`config.mk`:
```
export PLATFORM = asap7
export DESIGN_NAME = micro_op_sequencer_flat
export DESIGN_NICKNAME = d
export VERILOG_FILES = /design/src/rtl/micro_op_sequencer_if.sv /design/src/rtl/micro_op_sequencer.sv /design/src/flat_wrapper.sv
export SDC_FILE = /design/constraint.sdc
export NUM_CORES = 1
export LEC_CHECK = 0
export ABC_AREA = 1
export BUFFER_PORTS_ARGS = -buffer_cell BUFx2_ASAP7_75t_R
export CAP_MARGIN = 25
export CELL_PAD_IN_SITES_DETAIL_PLACEMENT = 1
export CELL_PAD_IN_SITES_GLOBAL_PLACEMENT = 2
export CORE_MARGIN = 1.2
export CORE_UTILIZATION = 30
export CORNER = BC
export DETAILED_ROUTE_END_ITERATION = 10
export GPL_TIMING_DRIVEN = 0
export PLACE_DENSITY = 0.8
export SLEW_MARGIN = 20
export SYNTH_ARGS = -nofsm -noshare
export SYNTH_HDL_FRONTEND = slang
export SYNTH_SLANG_ARGS = --single-unit
```
`constraint.sdc`:
```
# times in ps, capacitances in fF
create_clock -name clk -period 210 [get_ports clk]
set_clock_uncertainty 10 [all_clocks]
set_input_delay 10.5 -clock clk [delete_from_list [all_inputs] [get_ports clk]]
set_output_delay 10.5 -clock clk [all_outputs]
set_load 2 [all_outputs]
```
`src/rtl/micro_op_sequencer_if.sv`:
```
// Decode-side bus between the IF/ID register, the micro-op sequencer and the control unit.
// The master drives the instruction/control inputs; the sequencer (slave) returns the decode opcode and status.
interface micro_op_sequencer_if #(
  parameter int OPC_W = 5
) ();
  logic [OPC_W-1:0] instr_opcode;
  logic             instr_valid;
  logic             int_req;
  logic             stall_in;
  logic             flush;
  logic [OPC_W-1:0] opcode_out;
  logic             fetch_stall;
  logic             seq_busy;
  logic             int_ack;

  modport master (
    output instr_opcode, instr_valid, int_req, stall_in, flush,
    input  opcode_out, fetch_stall, seq_busy, int_ack
  );

  modport slave (
    input  instr_opcode, instr_valid, int_req, stall_in, flush,
    output opcode_out, fetch_stall, seq_busy, int_ack
  );
endinterface

```
`src/rtl/micro_op_sequencer.sv`:
```
// Expands CALL/RET/RTI and interrupt entry into primitive stack/jump opcodes for the control unit,
// stalling fetch while a sequence runs; every other opcode passes straight through.
module micro_op_sequencer #(
  parameter int RET_BUBBLES = 2,
  parameter int OPC_W       = 5
) (
  input  logic                 clk,
  input  logic                 rst_n,
  micro_op_sequencer_if.slave  bus
);
  localparam logic [OPC_W-1:0] OP_NOP        = '0;
  localparam logic [OPC_W-1:0] OP_CALL       = OPC_W'(5'b01101);
  localparam logic [OPC_W-1:0] OP_RET        = OPC_W'(5'b01110);
  localparam logic [OPC_W-1:0] OP_RTI        = OPC_W'(5'b01111);
  localparam logic [OPC_W-1:0] OP_PUSH_PC    = OPC_W'(5'b11111);
  localparam logic [OPC_W-1:0] OP_PUSH_FLAGS = OPC_W'(5'b11110);
  localparam logic [OPC_W-1:0] OP_POP_PC     = OPC_W'(5'b11100);
  localparam logic [OPC_W-1:0] OP_POP_FLAGS  = OPC_W'(5'b11101);
  localparam logic [OPC_W-1:0] OP_JMP_CALL   = OPC_W'(5'b11011);
  localparam logic [1:0]       BUB_INIT      = 2'(RET_BUBBLES);

  typedef enum logic [2:0] {
    S_IDLE, S_CALL_JMP, S_RTI_POPPC, S_BUBBLE, S_INT_FLAGS, S_INT_VEC
  } state_t;

  state_t           r_state, w_next;
  logic [1:0]       r_cnt, w_cnt_next;
  logic             r_int_pending, w_int_pending_next;
  logic [OPC_W-1:0] w_opc;
  logic             w_fetch_stall;
  logic             w_int_ack;
  logic             w_flushable;

  always_ff @(posedge clk) begin
    if (!rst_n) begin
      r_state       <= S_IDLE;
      r_cnt         <= '0;
      r_int_pending <= 1'b0;
    end else begin
      r_state       <= w_next;
      r_cnt         <= w_cnt_next;
      r_int_pending <= w_int_pending_next;
    end
  end

  always_comb begin
    w_next        = r_state;
    w_cnt_next    = r_cnt;
    w_opc         = OP_NOP;
    w_fetch_stall = 1'b0;
    w_int_ack     = 1'b0;
    w_flushable   = (r_state != S_INT_FLAGS) && (r_state != S_INT_VEC);

    case (r_state)
      S_IDLE: begin
        if (r_int_pending) begin
          w_opc         = OP_PUSH_PC;
          w_fetch_stall = 1'b1;
          w_next        = S_INT_FLAGS;
        end else if (bus.instr_valid && bus.instr_opcode == OP_CALL) begin
          w_opc         = OP_PUSH_PC;
          w_fetch_stall = 1'b1;
          w_next        = S_CALL_JMP;
        end else if (bus.instr_valid && bus.instr_opcode == OP_RET) begin
          w_opc         = OP_POP_PC;
          w_fetch_stall = 1'b1;
          w_next        = (RET_BUBBLES == 0) ? S_IDLE : S_BUBBLE;
          w_cnt_next    = BUB_INIT;
        end else if (bus.instr_valid && bus.instr_opcode == OP_RTI) begin
          w_opc         = OP_POP_FLAGS;
          w_fetch_stall = 1'b1;
          w_next        = S_RTI_POPPC;
        end else begin
          w_opc = bus.instr_valid ? bus.instr_opcode : OP_NOP;
        end
      end
      S_CALL_JMP: begin
        w_opc  = OP_JMP_CALL;
        w_next = S_IDLE;
      end
      S_RTI_POPPC: begin
        w_opc         = OP_POP_PC;
        w_fetch_stall = 1'b1;
        w_next        = (RET_BUBBLES == 0) ? S_IDLE : S_BUBBLE;
        w_cnt_next    = BUB_INIT;
      end
      S_BUBBLE: begin
        w_cnt_next    = r_cnt - 2'd1;
        w_fetch_stall = (r_cnt > 2'd1);
        if (r_cnt <= 2'd1) w_next = S_IDLE;
      end
      S_INT_FLAGS: begin
        w_opc         = OP_PUSH_FLAGS;
        w_fetch_stall = 1'b1;
        w_next        = S_INT_VEC;
      end
      S_INT_VEC: begin
        w_int_ack = 1'b1;
        w_next    = S_IDLE;
      end
      default: w_next = S_IDLE;
    endcase

    // Flush beats stall, but interrupt entry is never squashed and only honours stall.
    if (bus.flush && w_flushable) begin
      w_opc         = OP_NOP;
      w_next        = S_IDLE;
      w_cnt_next    = '0;
      w_fetch_stall = 1'b0;
      w_int_ack     = 1'b0;
    end else if (bus.stall_in) begin
      w_next        = r_state;
      w_cnt_next    = r_cnt;
      w_fetch_stall = 1'b1;
      w_int_ack     = 1'b0;
    end

    w_int_pending_next = bus.int_req | (r_int_pending & ~w_int_ack);
  end

  assign bus.opcode_out  = rst_n ? w_opc : OP_NOP;
  assign bus.fetch_stall = rst_n & w_fetch_stall;
  assign bus.int_ack     = rst_n & w_int_ack;
  assign bus.seq_busy    = rst_n & (r_state != S_IDLE);
endmodule

```
`src/flat_wrapper.sv`:
```
// flat-port wrapper written by rule: the top's interface ports become plain ports
module micro_op_sequencer_flat 
#(
  parameter int RET_BUBBLES = 2,
  parameter int OPC_W       = 5
)
  (clk, rst_n, bus_instr_opcode, bus_instr_valid, bus_int_req, bus_stall_in, bus_flush, bus_opcode_out, bus_fetch_stall, bus_seq_busy, bus_int_ack);
  micro_op_sequencer_if #(.OPC_W(OPC_W)) bus_i ();
  input  logic clk;
  input  logic rst_n;
  input wire logic [$bits(bus_i.instr_opcode)-1:0] bus_instr_opcode;
  input wire logic [$bits(bus_i.instr_valid)-1:0] bus_instr_valid;
  input wire logic [$bits(bus_i.int_req)-1:0] bus_int_req;
  input wire logic [$bits(bus_i.stall_in)-1:0] bus_stall_in;
  input wire logic [$bits(bus_i.flush)-1:0] bus_flush;
  output wire logic [$bits(bus_i.opcode_out)-1:0] bus_opcode_out;
  output wire logic [$bits(bus_i.fetch_stall)-1:0] bus_fetch_stall;
  output wire logic [$bits(bus_i.seq_busy)-1:0] bus_seq_busy;
  output wire logic [$bits(bus_i.int_ack)-1:0] bus_int_ack;
  assign bus_i.instr_opcode = bus_instr_opcode;
  assign bus_i.instr_valid = bus_instr_valid;
  assign bus_i.int_req = bus_int_req;
  assign bus_i.stall_in = bus_stall_in;
  assign bus_i.flush = bus_flush;
  assign bus_opcode_out = bus_i.opcode_out;
  assign bus_fetch_stall = bus_i.fetch_stall;
  assign bus_seq_busy = bus_i.seq_busy;
  assign bus_int_ack = bus_i.int_ack;
  micro_op_sequencer #(.RET_BUBBLES(RET_BUBBLES), .OPC_W(OPC_W)) u_core (.clk(clk), .rst_n(rst_n), .bus(bus_i));
endmodule
```
; ---- Word level (Yosys, flattened, before mapping)
; Cells that the tools add are included.
[totals]
output_inout_bits = 8
in_bits = 11
word_cells = 69
ff_bits = 6
[classes]
n_addsub = 1
n_reduce_logical = 12
eq_ne = 15
mux = 28
magnitude_cmp = 2
n_bitwise = 8
[ops]
columns = op, count
row1 = $mux 5, 7
row2 = $pmux 5 s4, 1
row3 = $eq 5x4->1 const B, 3
row4 = $mux 3, 5
row5 = $pmux 3 s4, 1
row6 = $mux 1, 9
row7 = $eq 3x2->1 const B, 2
row8 = $eq 3x3->1 const B, 2
row9 = $mux 2, 3
row10 = $ne 3x3->1 const B, 2
row11 = $pmux 2 s3, 1
row12 = $reduce_bool 3->1, 2
row13 = $logic_and 1x1->1, 5
row14 = $ne 5x1->1 const B, 1
row15 = $reduce_and 5->1, 1
row16 = $and 1x1->1, 4
row17 = $ne 2x1->1 const B, 2
row18 = $ne 2x2->1 const B, 2
row19 = $reduce_or 2->1, 2
row20 = $eq 3x1->1 const B, 1
row21 = $logic_not 3->1, 1
row22 = $not 1->1, 3
row23 = $pmux 1 s3, 1
row24 = $reduce_and 3->1, 1
row25 = 4 further kinds, 4

; ---- Depth between registers and ports, before layout
; Gate-level depths: netlist of the first run.
[depth]
word_depth = 10
ltp_mapped = 9
mapped_depth_nobuf = 8

; ---- Least setup slack after synthesis of the first run
; OpenSTA, ideal clock, no wires.
[synth_timing]
kind = reg-to-output
from = register u_core.r_state[2]
to = output bus_opcode_out[1]
setup_slack_ps = 34.4
n_path_buf = 0
stages_incl_launch_ff = 7
arrival_ps = 155.1
t_required_ps = 189.5
cell_sequence = DFFHQNx1 > INVx2 > NOR2x1 > OA21x2 > INVx2 > AO21x2 > AOI21x1
[synth_via]
elab_chain_cells = 5
word_cells_on_any_way = 11
classes_between = eq/ne (5) / mux (3) / reduce/logical (3)
[synth_lines]
columns = element, line_no
row1 = start: declaration, micro_op_sequencer.sv:26  ; state_t r_state, w_next;
row2 = start signal: assignment, micro_op_sequencer.sv:40  ; r_state <= w_next;
row3 = branches (longest 3 deep; another with $pmux 5 s4), -
row4 = $mux 5 *, micro_op_sequencer.sv:105  ; if (bus.flush && w_flushable) begin
row5 = $mux 5 *, micro_op_sequencer.sv:121  ; assign bus.opcode_out = rst_n ? w_opc : OP_NOP;
row6 = end: declaration, flat_wrapper.sv:16  ; output wire logic [$bits(bus_i.opcode_out)-1:0] bus_opcode_out;
; Mark *: on every way between the ends.

; ---- Worst setup path after layout of the first run
; Same ends and word-level chain as after synthesis.

==> results of run 1 <==
-- layout make-up --
class | count | share of cell area [%]
Buffer | 3 | 2.15
Tap cell | 44 | 7.88
Inverter | 20 | 6.45
Multi-Input combinational cell | 82 | 54.0
Sequential cell | 6 | 10.8
Clock buffer | 3 | 1.34
Timing Repair Buffer | 35 | 17.4
-- kinds of logic after synthesis --
group / share of synthesized area (%)
flip-flops: 14.7
buffers and inverters: 11.7
AND/OR/NAND/NOR: 38.8
XOR/XNOR: 1.35
AO/OA/AOI/OAI: 33.4
-- what timing repair did --
action                                 4_1_cts  5_1_grt
resized for setup                            2        1
endpoints found under the hold margin        1        0
setup endpoints to repair                    4        4
setup buffers                                2       13
pin swaps                                    1        4
hold buffers                                 3        0
-- placed cells by master (no fill, tap or decap) --
| cell | count |
|---|---|
| AND2x2 | 5 |
| AND2x4 | 1 |
| AND3x1 | 3 |
| AO21x1 | 5 |
| AO21x2 | 1 |
| AOI211x1 | 1 |
| AOI21x1 | 13 |
| AOI22x1 | 1 |
| BUFx2 | 23 |
| BUFx3 | 15 |
| BUFx4f | 1 |
| BUFx6f | 2 |
| DFFHQNx1 | 5 |
| DFFHQNx2 | 1 |
| INVx1 | 12 |
| INVx2 | 4 |
| INVx3 | 4 |
| NAND2x1 | 15 |
| NAND2x2 | 2 |
| NAND3x1 | 2 |
| NOR2x1 | 12 |
| NOR2x2 | 4 |
| NOR3x1 | 1 |
| OA21x2 | 3 |
| OAI21x1 | 11 |
| OR4x1 | 1 |
| XOR2x2 | 1 |
-- cell usage after synthesis (2+ instances only) --
cell | number | area share [%]
NOR2x1 | 13 | 9.6
OAI21x1 | 11 | 11
NAND2x1 | 15 | 11
AND3x1 | 3 | 2.2
INVx2 | 5 | 2.5
OA21x2 | 3 | 2.6
NOR2x2 | 3 | 3.7
NAND3x1 | 2 | 2.7
AOI21x1 | 13 | 13
INVx1 | 12 | 4.4
INVx3 | 3 | 1.8
DFFHQNx1 | 6 | 15
AO21x1 | 5 | 3.7
NAND2x2 | 2 | 2.5
AND2x2 | 5 | 3.7
-- path summary, 6_finish.rpt --
check,startpoint,end,slack (ps),cells past startpoint
setup reg to reg,u_core.r_state[1]$_SDFFE_PP0P_,u_core.r_cnt[1]$_SDFFE_PP0P_,21,10
hold / removal,bus_stall_in,u_core.r_state[1]$_SDFFE_PP0P_,5,4
setup / recovery,u_core.r_state[2]$_SDFFE_PP0P_,bus_opcode_out[1],5,7
hold reg to reg,u_core.r_cnt[0]$_SDFFE_PP0P_,u_core.r_cnt[0]$_SDFFE_PP0P_,41,3
-- routing by layer --
metal	track usage [%]	wire (um)
M2	9.08	111
M3	8.59	137
M4	1.61	14
M5	1.40	10
M6	0	0
M7	0	0
-- where the power goes --
part	switching [mW]	total, mW	internal [mW]
Clock	0.0157	0.0347	0.0190
Sequential	0.00134	0.0467	0.0454
Combinational	0.0510	0.0908	0.0397
Total	0.0681	0.172	0.104
-- sequential cells by signal (all words and copies together) (netlist names) --
name,count
u_core.r_cnt,2
u_core.r_state,3
u_core.r_int_pending,1
-- per-stage QoR --
step / hold slack, ps / instances
after CTS: 4.15 / 180
after detailed placement: 17.4 / 172
final: 4.64 / 193
after global placement: 17.3 / 172
after floorplan: 2.65 / 111
after global routing: 5.31 / 193
-- worst max-delay path: cells and delay by family (launching register included) --
family	cells	cell delay, ps
buffers and inverters	3	41
DFF	1	49
and+or+nand+nor	1	9
AOI/OAI and AO/OA	3	57
==> results.md, run 1 <==
- Outcome: finished, final reports clean
- DP HPWL: 222 um
- Async SR Flop Fraction: 0%
- Input/output buffers: 17
- Nets: 162
- Routability cong.: about 0.48
- Lkg Pwr: 10.7 nW
- Syn Inst Count: 111
- Seq/Total Area, Yosys: 14.7%
- Largest net degree at the start of global routing: 9
- Placed cell area: 14.4 um2
- ANT cells: 0
- Skew-Pair Late Insertion Delay: between 20 and 30 ps
- Worst Setup End Kind: output port
- Post-route ant nets: 0
- Worst stage delay on the critical path: 49 ps
- Max-slew violations: 0
- Final TNS setup: 0 ps
- Area grow syn2layout: 37.2%
- Fillers: around 280
- Hold Path Class: primary input to flip-flop
- Vias in the first global route: 959
- CTS tree: built
- Fin crit share: a little over nine tenths
- DRT Wirelength: about 270 um
- Syn Area/Cell: ~0.11 um2
- Power density over the cells: 10600 mW/mm2
- Fin worst setup slack: 5.14 ps
- Critical path fanouts, max: 4
- Worst Max-Slew Pin Slew: between 30 and 40 ps
- H-tree depth: 1
- Row cnt: 22
- Highest Clock Rate: 4880 MHz
- IO Count: 19
- Vias per std cell: 5.21
- Pre-CTS setup slack: 12.5 ps
- Setup Viol. Count Final: 0
- Global route overflow: 0
- Area taken by multi-input logic gates: ~8.8 um2
- Max-cap violations: 0
- Starting DRC count in detailed routing: 6
- Die H: 8.69 um
- Slew margin rel.: 87.8%
- VDD IR-drop max: 0.00166 V
- Fin crit period: between 200 and 250 ps
- Die area: 75.5 um2
- CP required: 190 ps
- Crit-path cells: BUFx6f, NOR2x2, OA21x2, INVx3, AO21x2, AOI21x1, BUFx2
- First-pass GRT wire length: 422 um
- Design area: 16.3 um2
- Vias: roughly 1000
- Synth Register Bits: 6
- DRC: 0
- Core area: 36.9 um2
- CTS clk-pin slew, worst paths: between 9 and 10 ps
- Global-route usage over all layers: ~4.3%
- DR pass1 iterations: 2
- Sequential Area: 1.76 um2
- CTS max path bufs: 2
- CTS buffer count: 3
- Clk sink count: 6
- Final Power: 172 uW
- Avg WL per Cell: 1.41 um
- Post-Route Utilization: between 40% and 50%
- Die width: 8.69 um
- Final Hold Vio Count: 0
- Clk root buf: BUFx2
- Worst path slowest cell: DFFHQNx2
- Yosys warns: 1
- CP Data Arrival Time: roughly 180 ps
- Synthesized net count: 122
- Mapped cell area: 11.9 um2
- Share of cells above drive strength 1: between 40 and 50%
- Starting density of the core: approximately a third
- Cell variety after synth: 25
- Crit start category: flip-flop
- Setup CP Type: flip-flop to output port
- Leading register cell type out of synthesis: DFFHQNx1
(Power assumes the default switching activity.)
==> run 2, diff against run 1 <==
--- a/config.mk
+++ b/config.mk
@@ -11,11 +11,11 @@
 export CELL_PAD_IN_SITES_DETAIL_PLACEMENT = 1
 export CELL_PAD_IN_SITES_GLOBAL_PLACEMENT = 2
 export CORE_MARGIN = 1.2
-export CORE_UTILIZATION = 30
+export CORE_UTILIZATION = 33
 export CORNER = BC
 export DETAILED_ROUTE_END_ITERATION = 10
 export GPL_TIMING_DRIVEN = 0
-export PLACE_DENSITY = 0.8
+export PLACE_DENSITY = 0.86
 export SLEW_MARGIN = 20
 export SYNTH_ARGS = -nofsm -noshare
 export SYNTH_HDL_FRONTEND = slang
==> constraint.sdc (replaced) <==
# times in ps, capacitances in fF
create_clock -name clk -period 210 [get_ports clk]
set_clock_uncertainty 10 [all_clocks]
set_input_delay 10.5 -clock clk [delete_from_list [all_inputs] [get_ports clk]]
set_output_delay 10.5 -clock clk [all_outputs]
set_load 10 [all_outputs]
==> results.md, run 2 (synthesis results as in run 1) <==
- Wl on M2: 103 um (-7.2%)
- Global route overflow: 0 (unchanged)
- Starting DRC count in detailed routing: 6 (unchanged)
- Die width: 8.40 um (-3.4%)
- Area grow syn2layout: 37.3% (about the same)
- Clk root buf: BUFx2
- CP Data Arrival Time: 186 ps (+2 ps)
- Skew-Pair Late Insertion Delay: 27 ps (about the same)
- Global-route usage over all layers: 5.35% (+1.1 points)
- Setup CP Type: flip-flop to output port
- Largest net degree at the start of global routing: 9 (unchanged)
- Final Hold Vio Count: 0 (unchanged)
- Core area: 33.7 um2 (-8.7%)
- Crit-path cells: INVx3, NOR2x2, OA21x2, INVx2, AO21x2, AOI21x1, BUFx6f
- IO Count: 19 (unchanged)
- Outcome: finished, final reports clean
- CTS clk-pin slew, worst paths: 10 ps (about the same)
- Final Power: 187 uW (+8.3%)
- Starting density of the core: 35.2% (+3.1 points)
- Max-slew violations: 0 (unchanged)
- WL M4: 18 um (+29%)
- Fillers: 258 (-6.2%)
- Commonest non-fill, non-tap cell in the layout: BUFx2
- Worst path slowest cell: DFFHQNx2
- CTS buffer count: 3 (unchanged)
- Fin crit share: 98.3% (+0.77 points)
- Sw frac: 43.7% (+4.1 points)
- Input/output buffers: 17 (unchanged)
- Largest registers: u_core.r_state x3, u_core.r_cnt x2, u_core.r_int_pending x1
- DRC: 0 (unchanged)
- First-pass GRT wire length: 466 um (+10%)
- CP required: 190 ps (about the same)
- Worst stage delay on the critical path: 52 ps (+3 ps)
- Slew margin rel.: 87.9% (+0.17 points)
- DR WL M3: 145 um (+5.8%)
- Post-Route Utilization: 48.4% (+4.2 points)
- Row cnt: 21 (-4.5%)
- Hold Path Class: primary input to flip-flop
- Internal power: 105 uW (+0.91%)
- Vias: 1009 (+0.30%)
- Power density over the cells: 11400 mW/mm2 (+8.2%)
- P_sw: 81.6 uW (+20%)
- Comb pwr share: 55.2% (+2.5 points)
- CTS max path bufs: 2 (unchanged)
- Top reg by flops: u_core.r_state
- Critical path fanouts, max: 5 (+1)
- Sequential Power Share: 25.1% (-2.0 points)
- H-tree depth: 1 (unchanged)
- DP HPWL: 219 um (-1.3%)
- DRT Wirelength: 282 um (+3.3%)
- Die H: 8.40 um (-3.4%)
- Clk sink count: 6 (unchanged)
- Routability cong.: 0.475 (about the same)
- Vias in the first global route: 1049 (+9.4%)
- Avg WL per Cell: 1.50 um (+6.0%)
- Post-route ant nets: 0 (unchanged)
- CTS tree: built
- Worst Max-Slew Pin Slew: 38.6 ps (-0.551 ps)
- ANT cells: 0 (unchanged)
- DR pass1 iterations: 2 (unchanged)
- Max-cap violations: 0 (unchanged)
- Lkg Pwr: 10.8 nW (+0.91%)
- Vias per std cell: 5.37 (+3.0%)
- Most frequent cells in the layout: BUFx2 (19), NAND2x1 (14), AOI21x1 (13)
- Nets: 159 (-1.9%)
- DR top layer: M5
- Clock share of power: 19.6% (-0.5 points)
- Setup Viol. Count Final: 0 (unchanged)
- Share of cells above drive strength 1: 44.5% (-0.45 points)
- Highest Clock Rate: 4840 MHz (-0.78%)
- Fin crit period: 206 ps (+1.61 ps)
- Unrepaired setup endpoints after global routing: yes
- Worst Setup End Kind: output port
- Max reg flops: 3 (unchanged)
- Crit start category: flip-flop
- VDD IR-drop max: 0.00153 V (-7.8%)
- Die area: 70.5 um2 (-6.6%)
run 2: cell type report:
class / count / area [um2] / area share, %
flip-flops and latches: 6 / 1.76 / 10.8
multi-input cells: 82 / 8.85 / 54.3
clock buffers: 3 / 0.219 / 1.34
repair buffers: 32 / 2.83 / 17.4
inverters: 20 / 1.06 / 6.53
well taps: 42 / 1.22 / 7.51
plain buffers: 3 / 0.350 / 2.15
run 2: path summary, 6_finish.rpt:
path / from / endpoint / slack [ps] / cells past startpoint
hold reg to reg: u_core.r_cnt[0]$_SDFFE_PP0P_ / u_core.r_cnt[0]$_SDFFE_PP0P_ / 44 / 3
setup reg to reg: u_core.r_state[2]$_SDFFE_PP0P_ / u_core.r_cnt[1]$_SDFFE_PP0P_ / 22 / 9
setup / recovery: u_core.r_state[2]$_SDFFE_PP0P_ / bus_opcode_out[1] / 4 / 7
hold / removal: bus_stall_in / u_core.r_state[1]$_SDFFE_PP0P_ / 4 / 4
run 2: repair_timing:
action | in CTS | in global routing
hold endpoints to repair | 1 | 0
setup endpoints to repair | 5 | 4
setup buffers | 7 | 5
resized for setup | 15 | 3
pin swaps | 2 | 5
hold buffers | 3 | 0
run 2: per-stage QoR:
step | cells | hold slack, ps | worst slack [ps] | setup TNS, ps | instance area [um2]
4_1_cts | 183 | 1.85 | 0.925 | 0 | 15.8
5_1_grt | 188 | 4.09 | -2.50 | -8.48 | 16.3
3_5_place_dp | 170 | 17.9 | 2.18 | 0 | 14.3
3_3_place_gp | 170 | 17.3 | 3.11 | 0 | 14.3
2_1_floorplan | 111 | 2.65 | 13.9 | 0 | 11.9
6_report | 188 | 3.51 | 3.53 | 0 | 16.3
run 2: power groups by stage:
stage | registers [mW] | clock network [mW] | logic [mW]
after floorplan | 0.0480 | 0 | 0.0724
final | 0.0469 | 0.0366 | 0.103
after global routing | 0.0470 | 0.0390 | 0.108
after CTS | 0.0469 | 0.0373 | 0.0983
after detailed placement | 0.0481 | 0 | 0.0873
after global placement | 0.0480 | 0 | 0.0867
run 2: worst max-delay path: cells and delay by family (launching register included):
family | cells | cell delay [ps]
simple gates | 1 | 10
compound gates | 3 | 58
buf+inv | 3 | 36
flops | 1 | 52
run 2: per-layer routing:
metal,vias to the layer above,track usage (%)
M7,-,0
M2,533,10.1
M6,0,0
M4,15,2.86
M5,0,1.56
M1,425,-
M3,36,11.5
==> run 3, diff against run 2 <==
--- a/config.mk
+++ b/config.mk
@@ -10,6 +10,7 @@
 export CAP_MARGIN = 25
 export CELL_PAD_IN_SITES_DETAIL_PLACEMENT = 1
 export CELL_PAD_IN_SITES_GLOBAL_PLACEMENT = 2
+export CORE_ASPECT_RATIO = 0.7
 export CORE_MARGIN = 1.2
 export CORE_UTILIZATION = 33
 export CORNER = BC
==> results.md, run 3 (synthesis results as in run 1) <==
- CTS clk-pin slew, worst paths: 10 ps (about the same)
- R2R setup slack: 22 ps (about the same)
- CP Data Arrival Time: 188 ps (+2 ps)
- Fin cells: 180 (-4.3%)
- DR WL M3: 109 um (-25%)
- Fin crit share: 99.1% (+0.73 points)
- Max-slew violations: 0 (unchanged)
- Hold Path Class: primary input to flip-flop
- Setup Viol. Count Final: 0 (unchanged)
- DRC: 0 (unchanged)
- Wl on M2: 122 um (+18%)
- Global route overflow: 0 (unchanged)
- Worst Setup End Kind: output port
- Share of cells above drive strength 1: 43.1% (-1.5 points)
- Die area: 71.0 um2 (+0.66%)
- Final Hold Vio Count: 0 (unchanged)
- Crit start category: flip-flop
- Routability cong.: 0.515 (+8.5%)
- CTS tree: built
- Largest net degree at the start of global routing: 9 (unchanged)
- DR pass1 iterations: 2 (unchanged)
- Input/output buffers: 17 (unchanged)
- Top reg by flops: u_core.r_state
- Outcome: finished, final reports clean
- Area grow syn2layout: 33.7%
- Design area: 15.9 um2 (-2.7%)
- Worst Max-Slew Pin Slew: 39.7 ps (+1.08 ps)
- Clk sink count: 6 (unchanged)
- Avg WL per Cell: 1.44 um (-4.1%)
- DP HPWL: 225 um (+2.4%)
- Slew margin rel.: 87.6% (-0.34 points)
- Lkg Pwr: 10.7 nW (-1.6%)
- Most frequent cells in the layout: BUFx2 (18), NAND2x1 (15), AOI21x1 (13)
- Row cnt: 18 (-14%)
- VDD IR-drop max: 0.00203 V (+32%)
- DR top layer: M5
- WL M4: 18 um (unchanged)
- First-pass GRT wire length: 436 um (-6.4%)
- Post-route ant nets: 0 (unchanged)
- Nets: 157 (-1.3%)
- Starting density of the core: 34.5% (-0.72 points)
- Power density over the cells: 11500 mW/mm2 (+0.46%)
- Die width: 9.57 um (+14%)
- Max-cap violations: 0 (unchanged)
- Launching point of the worst reg2reg path: u_core.r_state[2]$_SDFFE_PP0P_
- Starting DRC count in detailed routing: 5 (-1)
- Placed cell area: 14.2 um2 (-1.2%)
- H-tree depth: 1 (unchanged)
- CP required: 190 ps (about the same)
- Global-route usage over all layers: 4.72% (-0.63 points)
- Setup CP Type: flip-flop to output port
- Worst r2r path cells: 9 (unchanged)
- Critical Path Sink: bus_opcode_out[2]
- Max reg flops: 3 (unchanged)
- IO Count: 19 (unchanged)
- CTS buffer count: 3 (unchanged)
- Commonest non-fill, non-tap cell in the layout: BUFx2
- Fin crit period: 208 ps (+1.54 ps)
- Core area: 34.4 um2 (+2.1%)
- Critical path fanouts, max: 4 (-1)
- Largest registers: u_core.r_state x3, u_core.r_cnt x2, u_core.r_int_pending x1
- Clk root buf: BUFx2
- Die H: 7.42 um (-12%)
- Vias per std cell: 5.48 (+2.2%)
- Vias in the first global route: 1009 (-3.8%)
- DRT Wirelength: 259 um (-8.2%)
- ANT cells: 0 (unchanged)
- Crit Reg-Reg Endpoint: u_core.r_cnt[1]$_SDFFE_PP0P_
- Vias: 987 (-2.2%)
- Critical Path Source: u_core.r_state[2]$_SDFFE_PP0P_
- Inst Count DP: 164 (-3.5%)
- Highest Clock Rate: 4810 MHz (-0.74%)
- CTS max path bufs: 2 (unchanged)
- Skew-Pair Late Insertion Delay: 26 ps (about the same)
- Unrepaired setup endpoints after global routing: yes
- Hold slack: 4.76 ps (+1.25 ps)
[run 3: per-layer routing]
| metal | vias to the layer above | GRT usage (%) |
|---|---|---|
| M5 | 0 | 0.944 |
| M7 | - | 0 |
| M4 | 10 | 2.27 |
| M3 | 32 | 8.58 |
| M2 | 524 | 11.2 |
| M6 | 0 | 0 |
| M1 | 421 | - |
[run 3: worst max-delay path, cell delays in order (launching register included)]
cell	delay, ps
DFFHQNx2	47
BUFx3	19
NOR2x2	9
OA21x2	19
INVx2	7
AO21x2	25
AOI21x1	14
BUFx6f	18
[run 3: layout make-up]
class | count | area (um2)
Sequential cell | 6 | 1.76
Timing Repair Buffer | 30 | 2.64
Buffer | 3 | 0.350
Tap cell | 36 | 1.05
Multi-Input combinational cell | 82 | 8.79
Clock buffer | 3 | 0.219
Fill cell | 273 | 18.5
Inverter | 20 | 1.05
[run 3: where the power goes]
| group | switching, mW | total, mW | internal (mW) | leakage, nW |
|---|---|---|---|---|
| clock network | 0.0157 | 0.0347 | 0.0190 | 0.130 |
| registers | 0.00123 | 0.0466 | 0.0454 | 1.02 |
| logic | 0.0614 | 0.101 | 0.0398 | 9.50 |
| total | 0.0783 | 0.182 | 0.104 | 10.7 |
[run 3: per-stage QoR]
| step | setup WS [ps] | setup TNS [ps] | utilization [%] | power (mW) |
|---|---|---|---|---|
| 3_5_place_dp | 0.788 | 0 | 41.2 | 0.135 |
| 4_1_cts | 0.254 | 0 | 44.3 | 0.178 |
| 6_report | 1.99 | 0 | 46.1 | 0.182 |
| 2_1_floorplan | 13.9 | 0 | - | 0.120 |
| 3_3_place_gp | 2.07 | 0 | 41.2 | 0.135 |
| 5_1_grt | -6.18 | -25.4 | 46.1 | 0.190 |
[run 3: timing repair]
item / 4_1_cts / 5_1_grt
hold endpoints to repair: 1 / 0
pin swaps: 2 / 2
gates cloned: 0 / 0
gates resized for setup: 14 / 1
setup buffers: 4 / 7
setup endpoints to repair: 5 / 6
hold buffers: 2 / 0
[run 3: how the worst min path moves through the flow]
stage / depth (start not counted) / to / startpoint
2_1_floorplan: 1 / u_core.r_int_pending$_SDFF_PN0_ / rst_n
5_1_grt: 4 / u_core.r_state[1]$_SDFFE_PP0P_ / bus_stall_in
4_1_cts: 4 / u_core.r_state[1]$_SDFFE_PP0P_ / bus_stall_in
3_3_place_gp: 2 / u_core.r_int_pending$_SDFF_PN0_ / rst_n
6_report: 4 / u_core.r_state[1]$_SDFFE_PP0P_ / bus_stall_in
3_5_place_dp: 2 / u_core.r_int_pending$_SDFF_PN0_ / rst_n
